**config.mk**
```make
export PLATFORM = ihp-sg13g2
export DESIGN_NAME = note_player
export DESIGN_NICKNAME = d
export VERILOG_FILES = /design/src/rtl/piano_pkg.sv /design/src/rtl/tone_gen.sv /design/src/rtl/note_player.sv
export SDC_FILE = /design/constraint.sdc
export NUM_CORES = 1
export LEC_CHECK = 0
export BUFFER_PORTS_ARGS = -buffer_cell sg13g2_buf_2
export CAP_MARGIN = 5
export CORE_MARGIN = 25
export CORE_UTILIZATION = 35
export DETAILED_ROUTE_END_ITERATION = 12
export SLEW_MARGIN = 5
export SYNTH_ARGS = -nofsm -noshare
export SYNTH_HDL_FRONTEND = slang
export SYNTH_SLANG_ARGS = --single-unit
```
**constraint.sdc**
```tcl
create_clock -name CLOCK_50 -period 6.4 [get_ports CLOCK_50]
set_input_delay 1.92 -clock CLOCK_50 [delete_from_list [all_inputs] [get_ports CLOCK_50]]
set_output_delay 1.92 -clock CLOCK_50 [all_outputs]
set_load 0.02 [all_outputs]
```
**src/rtl/piano_pkg.sv**
```systemverilog
// Definitions shared by the piano recorder and the note player.
// Covers key codes, timeline width, default timing constants and the playback FSM states.
package piano_pkg;

    localparam int TIME_W       = 13;
    localparam int HALF_W       = 17;
    localparam int TICK_DIV_DEF = 500000;
    localparam int HALF_DO_DEF  = 95420;
    localparam int HALF_RE_DEF  = 85034;
    localparam int HALF_MI_DEF  = 75758;

    localparam logic [TIME_W-1:0] TIME_ONE = 13'd1;
    localparam logic [TIME_W-1:0] TIME_MAX = 13'd8191;

    typedef enum logic [1:0] {
        KEY_NONE = 2'b00,
        KEY_DO   = 2'b01,
        KEY_RE   = 2'b10,
        KEY_MI   = 2'b11
    } key_t;

    typedef enum logic [2:0] {
        ST_IDLE  = 3'd0,
        ST_FETCH = 3'd1,
        ST_WAIT  = 3'd2,
        ST_SOUND = 3'd3,
        ST_NEXT  = 3'd4,
        ST_DONE  = 3'd5
    } state_t;

    function automatic logic [TIME_W-1:0] sat_inc(input logic [TIME_W-1:0] t);
        return (t == TIME_MAX) ? t : t + TIME_ONE;
    endfunction

endpackage

```
**src/rtl/tone_gen.sv**
```systemverilog
// Square-wave generator for the active key.
// The half-period counter restarts on every key change; the output is silent for KEY_NONE.
module tone_gen
    import piano_pkg::*;
#(
    parameter int HALF_DO = HALF_DO_DEF,
    parameter int HALF_RE = HALF_RE_DEF,
    parameter int HALF_MI = HALF_MI_DEF
) (
    input  logic       CLOCK_50,
    input  logic       reset,
    input  logic [1:0] key_active,
    output logic       tone_out
);

    logic [HALF_W-1:0] half_s;
    logic [HALF_W-1:0] cnt_r;
    logic              tone_r;
    logic [1:0]        key_prev_r;

    function automatic logic [HALF_W-1:0] half_of(input logic [1:0] key);
        case (key)
            KEY_DO:  return HALF_W'(HALF_DO);
            KEY_RE:  return HALF_W'(HALF_RE);
            KEY_MI:  return HALF_W'(HALF_MI);
            default: return 17'd0;
        endcase
    endfunction

    assign half_s = half_of(key_active);

    // Reloading with HALF-2 on a change puts the first rising edge HALF cycles after key onset.
    always_ff @(posedge CLOCK_50 or posedge reset) begin
        if (reset) begin
            cnt_r      <= 17'd0;
            tone_r     <= 1'b0;
            key_prev_r <= KEY_NONE;
        end else begin
            key_prev_r <= key_active;
            if (key_active == KEY_NONE) begin
                cnt_r  <= 17'd0;
                tone_r <= 1'b0;
            end else if (key_active != key_prev_r) begin
                cnt_r  <= half_s - 17'd2;
                tone_r <= 1'b0;
            end else if (cnt_r == 17'd0) begin
                cnt_r  <= half_s - 17'd1;
                tone_r <= ~tone_r;
            end else begin
                cnt_r <= cnt_r - 17'd1;
            end
        end
    end

    // Mask so silence and key changes show up in the same cycle as key_active.
    assign tone_out = tone_r & (key_active != KEY_NONE) & (key_active == key_prev_r);

endmodule

```
**src/rtl/note_player.sv**
```systemverilog
// Monophonic playback of recorded note events against a 0.01 s tick timeline.
// Events stay in the buffer after playback so a sequence can be replayed.
module note_player
    import piano_pkg::*;
#(
    parameter int TICK_DIV = TICK_DIV_DEF,
    parameter int DEPTH    = 16,
    parameter int HALF_DO  = HALF_DO_DEF,
    parameter int HALF_RE  = HALF_RE_DEF,
    parameter int HALF_MI  = HALF_MI_DEF
) (
    input  logic                     CLOCK_50,
    input  logic                     reset,
    input  logic                     wr_en,
    input  logic [1:0]               wr_key,
    input  logic [12:0]              wr_start,
    input  logic [12:0]              wr_dur,
    input  logic                     clear,
    input  logic                     play,
    input  logic                     stop,
    output logic                     full,
    output logic [$clog2(DEPTH):0]   count,
    output logic                     busy,
    output logic [1:0]               key_active,
    output logic                     tone_out,
    output logic [12:0]              play_time,
    output logic                     done
);

    localparam int AW = $clog2(DEPTH);
    localparam int CW = AW + 1;
    localparam int PW = (TICK_DIV > 2) ? $clog2(TICK_DIV) : 1;
    localparam logic [PW-1:0] PRESC_LOAD = PW'(TICK_DIV - 1);
    localparam logic [CW-1:0] DEPTH_C    = CW'(DEPTH);
    localparam logic [CW-1:0] CNT_ONE    = CW'(1);

    logic [1:0]        mem_key_r   [DEPTH];
    logic [TIME_W-1:0] mem_start_r [DEPTH];
    logic [TIME_W-1:0] mem_dur_r   [DEPTH];

    state_t            state_r, state_nxt_s;
    logic [CW-1:0]     count_r, count_nxt_s;
    logic              full_r, busy_r, done_r;
    logic [AW-1:0]     rd_idx_r;
    logic [PW-1:0]     presc_r;
    logic [TIME_W-1:0] play_time_r, remain_r;
    logic [1:0]        ev_key_r, key_active_r;
    logic [TIME_W-1:0] ev_start_r, ev_dur_r;
    logic              tick_s, wr_ok_s, play_go_s, play_empty_s, start_sound_s, adv_s;

    assign tick_s  = (state_r != ST_IDLE) && (presc_r == '0);
    assign wr_ok_s = (state_r == ST_IDLE) && wr_en && !clear && !full_r;

    // Next state and one-cycle control strobes; stop overrides everything.
    always_comb begin
        state_nxt_s   = state_r;
        play_go_s     = 1'b0;
        play_empty_s  = 1'b0;
        start_sound_s = 1'b0;
        adv_s         = 1'b0;
        if (stop) begin
            state_nxt_s = ST_IDLE;
        end else begin
            case (state_r)
                ST_IDLE: begin
                    if (play && count_r == '0) begin
                        play_empty_s = 1'b1;
                    end else if (play) begin
                        play_go_s   = 1'b1;
                        state_nxt_s = ST_FETCH;
                    end else begin
                        state_nxt_s = ST_IDLE;
                    end
                end
                ST_FETCH: state_nxt_s = ST_WAIT;
                ST_WAIT: begin
                    if (play_time_r >= ev_start_r && ev_dur_r == '0) begin
                        state_nxt_s = ST_NEXT;
                    end else if (play_time_r >= ev_start_r) begin
                        state_nxt_s   = ST_SOUND;
                        start_sound_s = 1'b1;
                    end else begin
                        state_nxt_s = ST_WAIT;
                    end
                end
                ST_SOUND: begin
                    if (tick_s && remain_r == TIME_ONE) begin
                        state_nxt_s = ST_NEXT;
                    end else begin
                        state_nxt_s = ST_SOUND;
                    end
                end
                ST_NEXT: begin
                    if ({1'b0, rd_idx_r} == count_r - CNT_ONE) begin
                        state_nxt_s = ST_DONE;
                    end else begin
                        state_nxt_s = ST_FETCH;
                        adv_s       = 1'b1;
                    end
                end
                ST_DONE:  state_nxt_s = ST_IDLE;
                default:  state_nxt_s = ST_IDLE;
            endcase
        end
    end

    // Buffer occupancy: clear beats a simultaneous write.
    always_comb begin
        count_nxt_s = count_r;
        if (state_r == ST_IDLE && clear) begin
            count_nxt_s = '0;
        end else if (wr_ok_s) begin
            count_nxt_s = count_r + CNT_ONE;
        end else begin
            count_nxt_s = count_r;
        end
    end

    // Event storage, written in arrival order.
    always_ff @(posedge CLOCK_50) begin
        if (wr_ok_s) begin
            mem_key_r[count_r[AW-1:0]]   <= wr_key;
            mem_start_r[count_r[AW-1:0]] <= wr_start;
            mem_dur_r[count_r[AW-1:0]]   <= wr_dur;
        end
    end

    // FSM state, timeline and registered outputs.
    always_ff @(posedge CLOCK_50 or posedge reset) begin
        if (reset) begin
            state_r      <= ST_IDLE;
            count_r      <= '0;
            full_r       <= 1'b0;
            busy_r       <= 1'b0;
            done_r       <= 1'b0;
            rd_idx_r     <= '0;
            presc_r      <= PRESC_LOAD;
            play_time_r  <= '0;
            remain_r     <= '0;
            ev_key_r     <= KEY_NONE;
            ev_start_r   <= '0;
            ev_dur_r     <= '0;
            key_active_r <= KEY_NONE;
        end else begin
            state_r <= state_nxt_s;
            count_r <= count_nxt_s;
            full_r  <= (count_nxt_s == DEPTH_C);
            busy_r  <= (state_nxt_s != ST_IDLE);
            done_r  <= play_empty_s || (state_nxt_s == ST_DONE);

            if (play_go_s) begin
                presc_r     <= PRESC_LOAD;
                play_time_r <= '0;
                rd_idx_r    <= '0;
            end else begin
                if (tick_s) begin
                    presc_r     <= PRESC_LOAD;
                    play_time_r <= sat_inc(play_time_r);
                end else if (state_r != ST_IDLE) begin
                    presc_r <= presc_r - 1'b1;
                end
                if (adv_s) begin
                    rd_idx_r <= rd_idx_r + 1'b1;
                end
            end

            if (state_r == ST_FETCH) begin
                ev_key_r   <= mem_key_r[rd_idx_r];
                ev_start_r <= mem_start_r[rd_idx_r];
                ev_dur_r   <= mem_dur_r[rd_idx_r];
            end

            if (start_sound_s) begin
                remain_r <= ev_dur_r;
            end else if (state_r == ST_SOUND && tick_s) begin
                remain_r <= remain_r - TIME_ONE;
            end

            if (start_sound_s) begin
                key_active_r <= ev_key_r;
            end else if (state_nxt_s != ST_SOUND) begin
                key_active_r <= KEY_NONE;
            end
        end
    end

    assign full       = full_r;
    assign count      = count_r;
    assign busy       = busy_r;
    assign done       = done_r;
    assign play_time  = play_time_r;
    assign key_active = key_active_r;

    tone_gen #(
        .HALF_DO (HALF_DO),
        .HALF_RE (HALF_RE),
        .HALF_MI (HALF_MI)
    ) u_tone_gen (
        .CLOCK_50   (CLOCK_50),
        .reset      (reset),
        .key_active (key_active_r),
        .tone_out   (tone_out)
    );

endmodule

```
After elaboration in Yosys (flattened, before gate mapping)
Memory sizes are Yosys's and may differ from the RTL's. A register that Yosys moved wholly into a read port is not among the register bits.
Index checks and enable logic that the tools add are counted.
- memories: 3
- logic and storage cells: 118
- output and inout port bits: 24
- flip-flop bits (word level): 82
- memory bits (writable): 448
- memory list (name ; depth ; width ; read ports ; clocked after memory_dff ; write ports ; RTL line ; RTL):
    mem_dur_r ; 16 ; 13 ; 1 ; 1 ; 1 ; note_player.sv:39 ; logic [TIME_W-1:0] mem_dur_r [DEPTH];
    mem_start_r ; 16 ; 13 ; 1 ; 1 ; 1 ; note_player.sv:38 ; logic [TIME_W-1:0] mem_start_r [DEPTH];
    mem_key_r ; 16 ; 2 ; 1 ; 1 ; 1 ; note_player.sv:37 ; logic [1:0] mem_key_r [DEPTH];
- bitwise operators: 3
- order comparisons: 1
- $add $sub $neg: 9
- equal/unequal tests: 16
- muxes and demuxes: 45
- reduce and logical (&&, ||, !) cells: 28
- operators with widths (operator ; count):
    13-bit two-way mux ; 5
    19-bit two-way mux ; 3
    17-bit two-way mux ; 3
    17-bit one-hot mux with 3 select lines ; 1
    17-bit by 1-bit subtractor with 17-bit output, second input constant ; 2
    1-bit two-way mux ; 21
    19-bit zero test ; 1
    19-bit by 1-bit subtractor with 19-bit output, second input constant ; 1
    17-bit zero test ; 1
    17-bit by 2-bit subtractor with 17-bit output, second input constant ; 1
    3-bit two-way mux ; 5
    3-bit one-hot mux with 5 select lines ; 1
    13-bit by 1-bit adder with 13-bit output, second input constant ; 1
    13-bit by 1-bit == test with 1-bit output, second input constant ; 1
    13-bit == test, second input constant ; 1
    13-bit >= comparator ; 1
    13-bit zero test ; 1
    13-bit by 1-bit subtractor with 13-bit output, second input constant ; 1
    3-bit nonzero test ; 4
    5-bit two-way mux ; 2
    2-bit nonzero test ; 5
    1-bit logical AND ; 9
    4-bit two-way mux ; 2
    3-bit by 2-bit == test with 1-bit output, second input constant ; 2
    22 further kinds ; 27

Depth between registers and ports, before layout
Gate-level depths: netlist (run 1).
- word-level depth: 9
- depth in mapped cells: 12
- gate-level depth less buffers: 7

By module
A second synthesis (run 1) with hierarchy kept.
- cells, all modules: 1857
- area total of the unflattened synthesis: 47794.8 µm²
- modules (own cells, without submodules) (module ; seq. area each (µm²) ; times used ; cells each ; area an instance (µm²)):
    note_player ; 26356.0 ; 1 ; 1716 ; 45594.0
    tone_gen ; 979.8 ; 1 ; 141 ; 2200.8

Worst setup path after synthesis (run 1)
Ideal clock, no wire load.
- path type: input-to-reg
- from: input port wr_en
- to: memory mem_dur_r[15][10]
- data arrival time: 2.897 ns
- cell stages on the path: 10
- data required time: 6.282 ns
- slack: 3.385 ns
- cells stage by stage: inv_1 > nor4_2 > buf_4 > and3_1 > buf_4 > nand3_1 > buf_2 > buf_8 > buf_4 > mux2_1
- word-level cells in the longest chain between the ends: 5
- ends and longest elaborated chain (item ; RTL line ; RTL):
    from (decl) ; note_player.sv:14 ; input logic wr_en,
    1-bit logical AND (3 in series) ; note_player.sv:52 ; assign wr_ok_s = (state_r == ST_IDLE) && wr_en && !clear && !full_r;
    1-bit two-way mux ; note_player.sv:121 ; if (wr_ok_s) begin
    1-bit two-way mux (not written as such) ; note_player.sv:124 ; mem_dur_r[count_r[AW-1:0]] <= wr_dur;
    to (decl) ; note_player.sv:39 ;
Every way passes these cells.

Worst setup path after layout (run 1)
- from: input port wr_en
- to: memory mem_dur_r[15][4]
The elaborated chain is that of the path after synthesis.

==> impl_summary.txt, run 1 <==
----------------------------------------------------
[Setup path]
  Crit-path cells ... buf_2 > inv_1 > nor4_2 > buf_1 > and3_1 > nand3_1 > buf_1 > buf_1 > mux2_1
  Arrival time of data at the critical path endpoint ... 4050 ps
  Worst path top cell family by delay ... simple AND/OR/NAND/NOR gates
  Buffers & Inverters on Critical Path ... 5
  Max incr delay on CP ... 550 ps
  Start point of the critical path ... wr_en
  Crit end category ... register
  Max FO, Critical Path ... 8
  Crit path max-delay cell type ... sg13g2_nand3_1
  Critical path class ... primary input to register
  Kind of start point of the critical path ... primary input
  Critical Path RT ... 6610 ps
  Most repeated library cell on the critical path ... sg13g2_buf_1
  Critical register-to-register path startpoint ... state_r[0]

[Timing]
  Max-fanout violation count ... 1
  Worst slew slack as a fraction of its limit ... 67.82%
  Unrepaired setup endpoints after global routing ... false
  Final critical-path required period ... 3841 ps
  Endpoints failing setup ... 0
  Worst-case clock skew ... 24.11 ps
  Final max-slew violation count ... 0
  Sum of negative setup slack ... 0 ps
  Timing-limited maximum frequency ... 260.4 MHz
  Transition time of the tightest slew-check pin ... 807.0 ps
  Share of the cycle needed by the critical path after routing ... 60.01%
  Final hold viol count ... 0

[Logic synthesis]
  Sequential fraction of the synthesis area ... 56.78%
  Synth cell count leaders ... sg13g2_dfrbpq_1, sg13g2_mux2_1, sg13g2_mux4_1, sg13g2_buf_1, sg13g2_nor2_1
  Synth area leaders ... sg13g2_dfrbpq_1, sg13g2_mux2_1, sg13g2_mux4_1
  Most instantiated flip-flop cell in the synthesis netlist ... sg13g2_dfrbpq_1
  Post-synthesis cell area ... 48150 µm²
  Cell accounting for the most synthesized area ... sg13g2_dfrbpq_1
  Register bit total from synthesis ... 558
  Number of warnings printed during yosys synthesis ... 1
  Synth top area share ... 56.78%
  Mean cell area of the mapped netlist ... 25.66 µm²
  Yosys cell types ... 36
  Most repeated cell in the gate-level netlist after synthesis ... sg13g2_dfrbpq_1
  Count of mapped cells out of synthesis ... 1876

[Clock tree]
  TritonCTS sink count ... 558
  TritonCTS clock tree ... built
  Clock insertion delay at the later pin of the skew report ... 350 ps
  # hold bufs at CTS ... 0
  Max clock buf depth ... 3
  Number of setup buffers added after CTS ... 0
  Clock transition at path regs ... 20 ps
  Post-cts sizing count ... 0
  TritonCTS buffer count ... 87
  Level count of the clock H-tree ... 4
  Clock tree root buffer cell ... sg13g2_buf_16

[Global routing]
  Largest net degree at the start of global routing ... 17
  Antenna violations before repair ... 0
  Wire length of the first global-routing pass ... 131000 µm
  Sum of overflow across all layers after global routing ... 0
  Vias in the first global route ... 16.78k
  Overall Global Routing Usage ... 6.400%

[Finish]
  Fraction of the core area covered by cells at the end of the flow ... 40.96%
  Nets@finish ... 2483
  Count of fill cells added during filler insertion ... 7732
  Layout area overhead ... 15.44%
  Diode count ... 0
  Post-route cell area ... 55580 µm²
  Fraction of final layout cells with drive strength greater than 1 ... 6.876%

[Route]
  Via count of the routed design ... 15.53k
  Residual DRC ... 0
  Number of iterations in the first detailed-routing pass ... 5
  Post-DRT Antenna Nets ... 0
  WL/cell ... 35.58 µm
  WL final ... 87470 µm
  Post-detailed-route via-to-cell ratio ... 6.317
  Drt first-iter violations ... 676

[Die]
  Number of rows created at floorplan ... 97
  Floorplan die area ... 177200 µm²
  Chip Height ... 420.9 µm
  Placeable Area ... 135700 µm²
  Initial core utilization ... 35.48%
  Tap cells ... 0
  Overall die width ... 420.9 µm
  Number of top-level pins ... 58

[Place]
  RD Place Congestion ... 0.4828
  Sum of net half-perimeters after detailed placement ... 65640 µm
  Area after DPL ... 51170 µm²
  Input/output buffers ... 57

[Outcome]
  Violations in the final reports ... max-fanout violations
  Status ... complete, but fails checks

[Pwr]
  Cell leakage power ... 5388 nW
  Highest ir drop seen on vdd ... 3.796 mV
  Power density cells ... 197.1 nW/µm²

[Min path]
  Start point of the worst hold path ... key_active[1]
  Class of the tightest hold or removal check ... register to register

[Flow run]
  Number of maximum-capacitance constraint violations ... 0

----------------------------------------------------
==> power by group <==
| part | total (mW) | internal [mW] | switching, mW |
|---|---|---|---|
| Clock | 3.28 | 2.20 | 1.07 |
| Sequential | 5.76 | 5.50 | 0.262 |
| Combinational | 1.92 | 1.16 | 0.761 |
| Total | 11.0 | 8.85 | 2.10 |
==> path summary, 6_finish.rpt <==
path	endpoint	cells after the start	slack, ps
max	mem_dur_r[15][4]	9	2560
min	u_tone_gen.key_prev_r[1]	0	280
max reg2reg	mem_dur_r[15][4]	8	3740
min reg2reg	u_tone_gen.key_prev_r[1]	0	280
max in group asynchronous	rd_idx_r[3]	6	3350
min in group asynchronous	key_active[1]	2	1940
==> final cells by class <==
cell class                 instances  area, µm²  area share [%]
clock inverter                     1      7.258         0.01306
multi-input combinational       1068      18460           33.21
timing repair buffer             258       1978           3.558
clock buffer                      97       4400           7.916
tie                              448       3251           5.850
inverter                          28      152.4          0.2742
sequential                       558      27340           49.18
==> cell families after synthesis <==
| group | count (synthesis) | synth area share (%) |
|---|---|---|
| buffers and inverters | 249 | 4.876 |
| AOI/OAI and AO/OA | 107 | 2.166 |
| other | 1 | 0.01507 |
| and+or+nand+nor | 301 | 5.770 |
| DFF | 558 | 56.78 |
| xor gates and xnor gates | 37 | 1.115 |
| muxes | 623 | 29.28 |
==> stage by stage <==
step,power (mW),hold WS (ps),instances,setup WS (ps)
2_1_floorplan,7.279,258.1,2323,2384
3_3_place_gp,7.698,272.5,2360,2318
3_5_place_dp,7.738,278.3,2360,2238
4_1_cts,11.01,285.1,2458,2614
5_1_grt,11.31,295.9,2458,2437
6_report,10.96,281.3,2458,2559
==> layer usage <==
metal | part of all wire [%] | wire length [µm] | global-route usage, %
Metal2 | 52 | 45570 | 15.22
Metal4 | 1.4 | 1187 | 0.03294
Metal3 | 46 | 40670 | 10.75
Metal5 | 0.047 | 41 | 0
==> sequential cells by signal (all words and copies together) (netlist names), 13 cells and up <==
| register | flops |
|---|---|
| ev_start_r | 13 |
| mem_dur_r | 208 |
| play_time | 13 |
| presc_r | 19 |
| ev_dur_r | 13 |
| remain_r | 13 |
| u_tone_gen.cnt_r | 17 |
| mem_start_r | 208 |
| mem_key_r | 32 |
==> cell usage in the layout (no fill, tap or decap), types with 2 or more instances in the layout <==
| cell | synthesis | routed |
|---|---|---|
| sg13g2_inv_1 | 28 | 28 |
| sg13g2_nor2b_1 | 15 | 15 |
| sg13g2_nor4_2 | 3 | 3 |
| sg13g2_buf_16 | 0 | 97 |
| sg13g2_xor2_1 | 14 | 14 |
| sg13g2_xnor2_1 | 23 | 23 |
| sg13g2_nor2_1 | 70 | 70 |
| sg13g2_buf_1 | 130 | 200 |
| sg13g2_nand3b_1 | 8 | 8 |
| sg13g2_and3_1 | 11 | 11 |
| sg13g2_nor3_2 | 2 | 2 |
| sg13g2_and4_1 | 7 | 7 |
| sg13g2_a22oi_1 | 15 | 15 |
| sg13g2_and2_1 | 14 | 14 |
| sg13g2_a221oi_1 | 7 | 7 |
| sg13g2_tiehi | 1 | 448 |
| sg13g2_mux2_1 | 483 | 483 |
| sg13g2_mux4_1 | 140 | 140 |
| sg13g2_o21ai_1 | 49 | 49 |
| sg13g2_or3_1 | 7 | 7 |
| sg13g2_or2_1 | 9 | 9 |
| sg13g2_nor3_1 | 30 | 30 |
| sg13g2_nand3_1 | 16 | 16 |
| sg13g2_nand4_1 | 11 | 11 |
| sg13g2_buf_2 | 31 | 58 |
| sg13g2_nor2_2 | 6 | 6 |
| sg13g2_nand2_1 | 47 | 47 |
| sg13g2_nand2b_1 | 27 | 27 |
| sg13g2_a21oi_1 | 34 | 34 |
| sg13g2_dfrbpq_1 | 558 | 558 |
| sg13g2_a21o_1 | 2 | 2 |
| sg13g2_nor4_1 | 14 | 14 |
| sg13g2_or4_1 | 2 | 2 |
(Power assumes the default switching activity.)
==> run 2: changes to the inputs <==
- clock period: 6.4 -> 3.3 ns (I/O delays scaled with it)
==> impl_summary.txt, run 2 (same netlist as run 1, synthesis figures left out) <==
----------------------------------------------------
[Setup path]
  Max incr delay on CP ... 450 ps (was 550 ps)
  Start point of the critical path ... wr_en (unchanged)
  Critical Path RT ... 3510 ps (was 6610 ps)
  Critical register-to-register path startpoint ... state_r[2] (was state_r[0])
  Reg2Reg Capture Point ... mem_dur_r[14][6] (was mem_dur_r[15][4])
  Kind of start point of the critical path ... primary input (unchanged)
  Crit end category ... register (unchanged)
  Max FO, Critical Path ... 8 (unchanged)
  Crit-path cells ... buf_2 > inv_1 > nor4_2 > nand3b_1 > nor2_1 > buf_1 > mux2_1 (was buf_2 > inv_1 > nor4_2 > buf_1 > and3_1 > nand3_1 > buf_1 > buf_1 > mux2_1)
  Slack of the worst reg-to-reg path ... 1060 ps (was 3740 ps)
  Termination of the worst setup path ... mem_dur_r[14][6] (was mem_dur_r[15][4])
  Worst-case reg-to-reg path depth ... 6 (was 8)
  Arrival time of data at the critical path endpoint ... 2730 ps (was 4050 ps)
  Crit path max-delay cell type ... sg13g2_nor2_1 (was sg13g2_nand3_1)
  Instance count on the critical path ... 7 (was 9)
  Critical path class ... primary input to register (unchanged)
  Worst path top cell family by delay ... simple AND/OR/NAND/NOR gates (unchanged)
  Buffers & Inverters on Critical Path ... 3 (was 5)

[Die]
  Overall die width ... 420.9 µm (unchanged)
  Placeable Area ... 135700 µm² (unchanged)
  Chip Height ... 420.9 µm (unchanged)
  Floorplan die area ... 177200 µm² (unchanged)
  Number of top-level pins ... 58 (unchanged)
  Initial core utilization ... 35.48% (unchanged)
  Tap cells ... 0 (unchanged)
  Number of rows created at floorplan ... 97 (unchanged)

[Place]
  RD Place Congestion ... 0.4823 (was 0.4828)
  Sum of net half-perimeters after detailed placement ... 63420 µm (was 65640 µm)
  Post-placement worst setup slack ... 438.6 ps (was 2238 ps)
  Input/output buffers ... 57 (unchanged)

[Clock tree]
  TritonCTS buffer count ... 87 (unchanged)
  Number of setup buffers added after CTS ... 0 (unchanged)
  Clock tree root buffer cell ... sg13g2_buf_16 (unchanged)
  Post-cts sizing count ... 0 (unchanged)
  Clock insertion delay at the later pin of the skew report ... 350 ps (about the same)
  # hold bufs at CTS ... 0 (unchanged)
  Clock transition at path regs ... 20 ps (about the same)
  Level count of the clock H-tree ... 4 (unchanged)
  Max clock buf depth ... 3 (unchanged)
  TritonCTS sink count ... 558 (unchanged)
  TritonCTS clock tree ... built (unchanged)

[Timing]
  Worst slew slack as a fraction of its limit ... 79.10% (was 67.82%)
  Unrepaired setup endpoints after global routing ... false (unchanged)
  Timing-limited maximum frequency ... 397.7 MHz
  Worst-case clock skew ... 28.47 ps (was 24.11 ps)
  Max-fanout violation count ... 1 (unchanged)
  Transition time of the tightest slew-check pin ... 524.1 ps (was 807.0 ps)
  Share of the cycle needed by the critical path after routing ... 76.19%
  Final max-slew violation count ... 0 (unchanged)
  Final hold viol count ... 0 (unchanged)
  Sum of negative setup slack ... 0 ps (unchanged)
  Endpoints failing setup ... 0 (unchanged)
  Final critical-path required period ... 2514 ps
  Worst setup slack after layout ... 785.8 ps (was 2559 ps)

[Outcome]
  Status ... complete, but fails checks (unchanged)
  Violations in the final reports ... max-fanout violations (unchanged)

[Route]
  Post-DRT Antenna Nets ... 0 (unchanged)
  Drt first-iter violations ... 739 (was 676)
  Residual DRC ... 0 (unchanged)
  WL final ... 83200 µm (was 87470 µm)
  Via count of the routed design ... 15.29k (was 15.53k)
  WL/cell ... 33.63 µm (was 35.58 µm)
  Post-detailed-route via-to-cell ratio ... 6.181 (was 6.317)
  Number of iterations in the first detailed-routing pass ... 5 (unchanged)

[Global routing]
  Overall Global Routing Usage ... 6.123% (was 6.400%)
  Vias in the first global route ... 16.90k (was 16.78k)
  Sum of overflow across all layers after global routing ... 0 (unchanged)
  Largest net degree at the start of global routing ... 17 (unchanged)
  Wire length of the first global-routing pass ... 127400 µm (was 131000 µm)
  Antenna violations before repair ... 0 (unchanged)

[Finish]
  Nets@finish ... 2499 (was 2483)
  Diode count ... 0 (unchanged)
  Most frequent cells in the layout ... sg13g2_dfrbpq_1, sg13g2_mux2_1, sg13g2_tiehi (unchanged)
  Fraction of the core area covered by cells at the end of the flow ... 41.06% (was 40.96%)
  Layout area overhead ... 15.73% (was 15.44%)
  Count of fill cells added during filler insertion ... 7741 (was 7732)
  Most common cell after layout, fill and taps aside ... sg13g2_dfrbpq_1 (unchanged)
  Fraction of final layout cells with drive strength greater than 1 ... 7.316% (was 6.876%)

[Pwr]
  Cell leakage power ... 5379 nW (was 5388 nW)
  Highest ir drop seen on vdd ... 3.360 mV (was 3.796 mV)
  Power density cells ... 381.1 nW/µm² (was 197.1 nW/µm²)

[Min path]
  Class of the tightest hold or removal check ... register to register (unchanged)

[Flow run]
  Number of maximum-capacitance constraint violations ... 0 (unchanged)

----------------------------------------------------
[run 2: layout make-up]
cell class / count / area (µm²) / area share, %
multi-input cells: 1068 / 18460 / 33.12
clock buffers: 97 / 4400 / 7.897
inverters: 28 / 152.4 / 0.2735
flip-flops and latches: 558 / 27340 / 49.06
tie cells: 448 / 3251 / 5.835
repair buffers: 274 / 2116 / 3.797
clock inverters: 1 / 7.258 / 0.01303
[run 2: how the worst min path moves through the flow]
| stage | startpoint | end | slack [ps] | depth (start not counted) |
|---|---|---|---|---|
| after floorplan | key_active[0] | u_tone_gen.key_prev_r[0] | 260 | 0 |
| after global placement | ev_dur_r[0] | remain_r[0] | 290 | 2 |
| after detailed placement | ev_dur_r[0] | remain_r[0] | 290 | 2 |
| after CTS | ev_dur_r[0] | remain_r[0] | 300 | 2 |
| after global routing | ev_dur_r[1] | remain_r[1] | 320 | 2 |
| final | ev_dur_r[0] | remain_r[0] | 300 | 2 |
[run 2: through the flow]
| step | hold slack, ps | total power, mW | cell area (µm²) | std cells |
|---|---|---|---|---|
| floorplan | 258.1 | 14.12 | 51390 | 2323 |
| global placement | 291.8 | 14.90 | 51310 | 2376 |
| detailed placement | 294.3 | 15.00 | 51310 | 2376 |
| CTS | 302.8 | 21.36 | 55720 | 2474 |
| global route | 318.8 | 21.94 | 55720 | 2474 |
| finish | 301.5 | 21.24 | 55720 | 2474 |
[run 2: metal layers]
layer   up-vias  track usage [%]  wire length [µm]
Metal4        0          0.01412               865
Metal5        -                0                 0
Metal3      171            10.46             39240
Metal2     7043            14.36             43090
Metal1     8077                -                 -
[run 2: tightest hold or removal path: cells and delay by family (launching register included)]
family | cells | cell delay (ps)
and+or+nand+nor | 1 | 40
DFF | 1 | 180
AOI/OAI and AO/OA | 1 | 40
[run 2: report_power, final]
group	switching (mW)	internal, mW	total, mW
combinational	1.48	2.25	3.73
sequential	0.498	10.7	11.2
clock	2.08	4.26	6.35
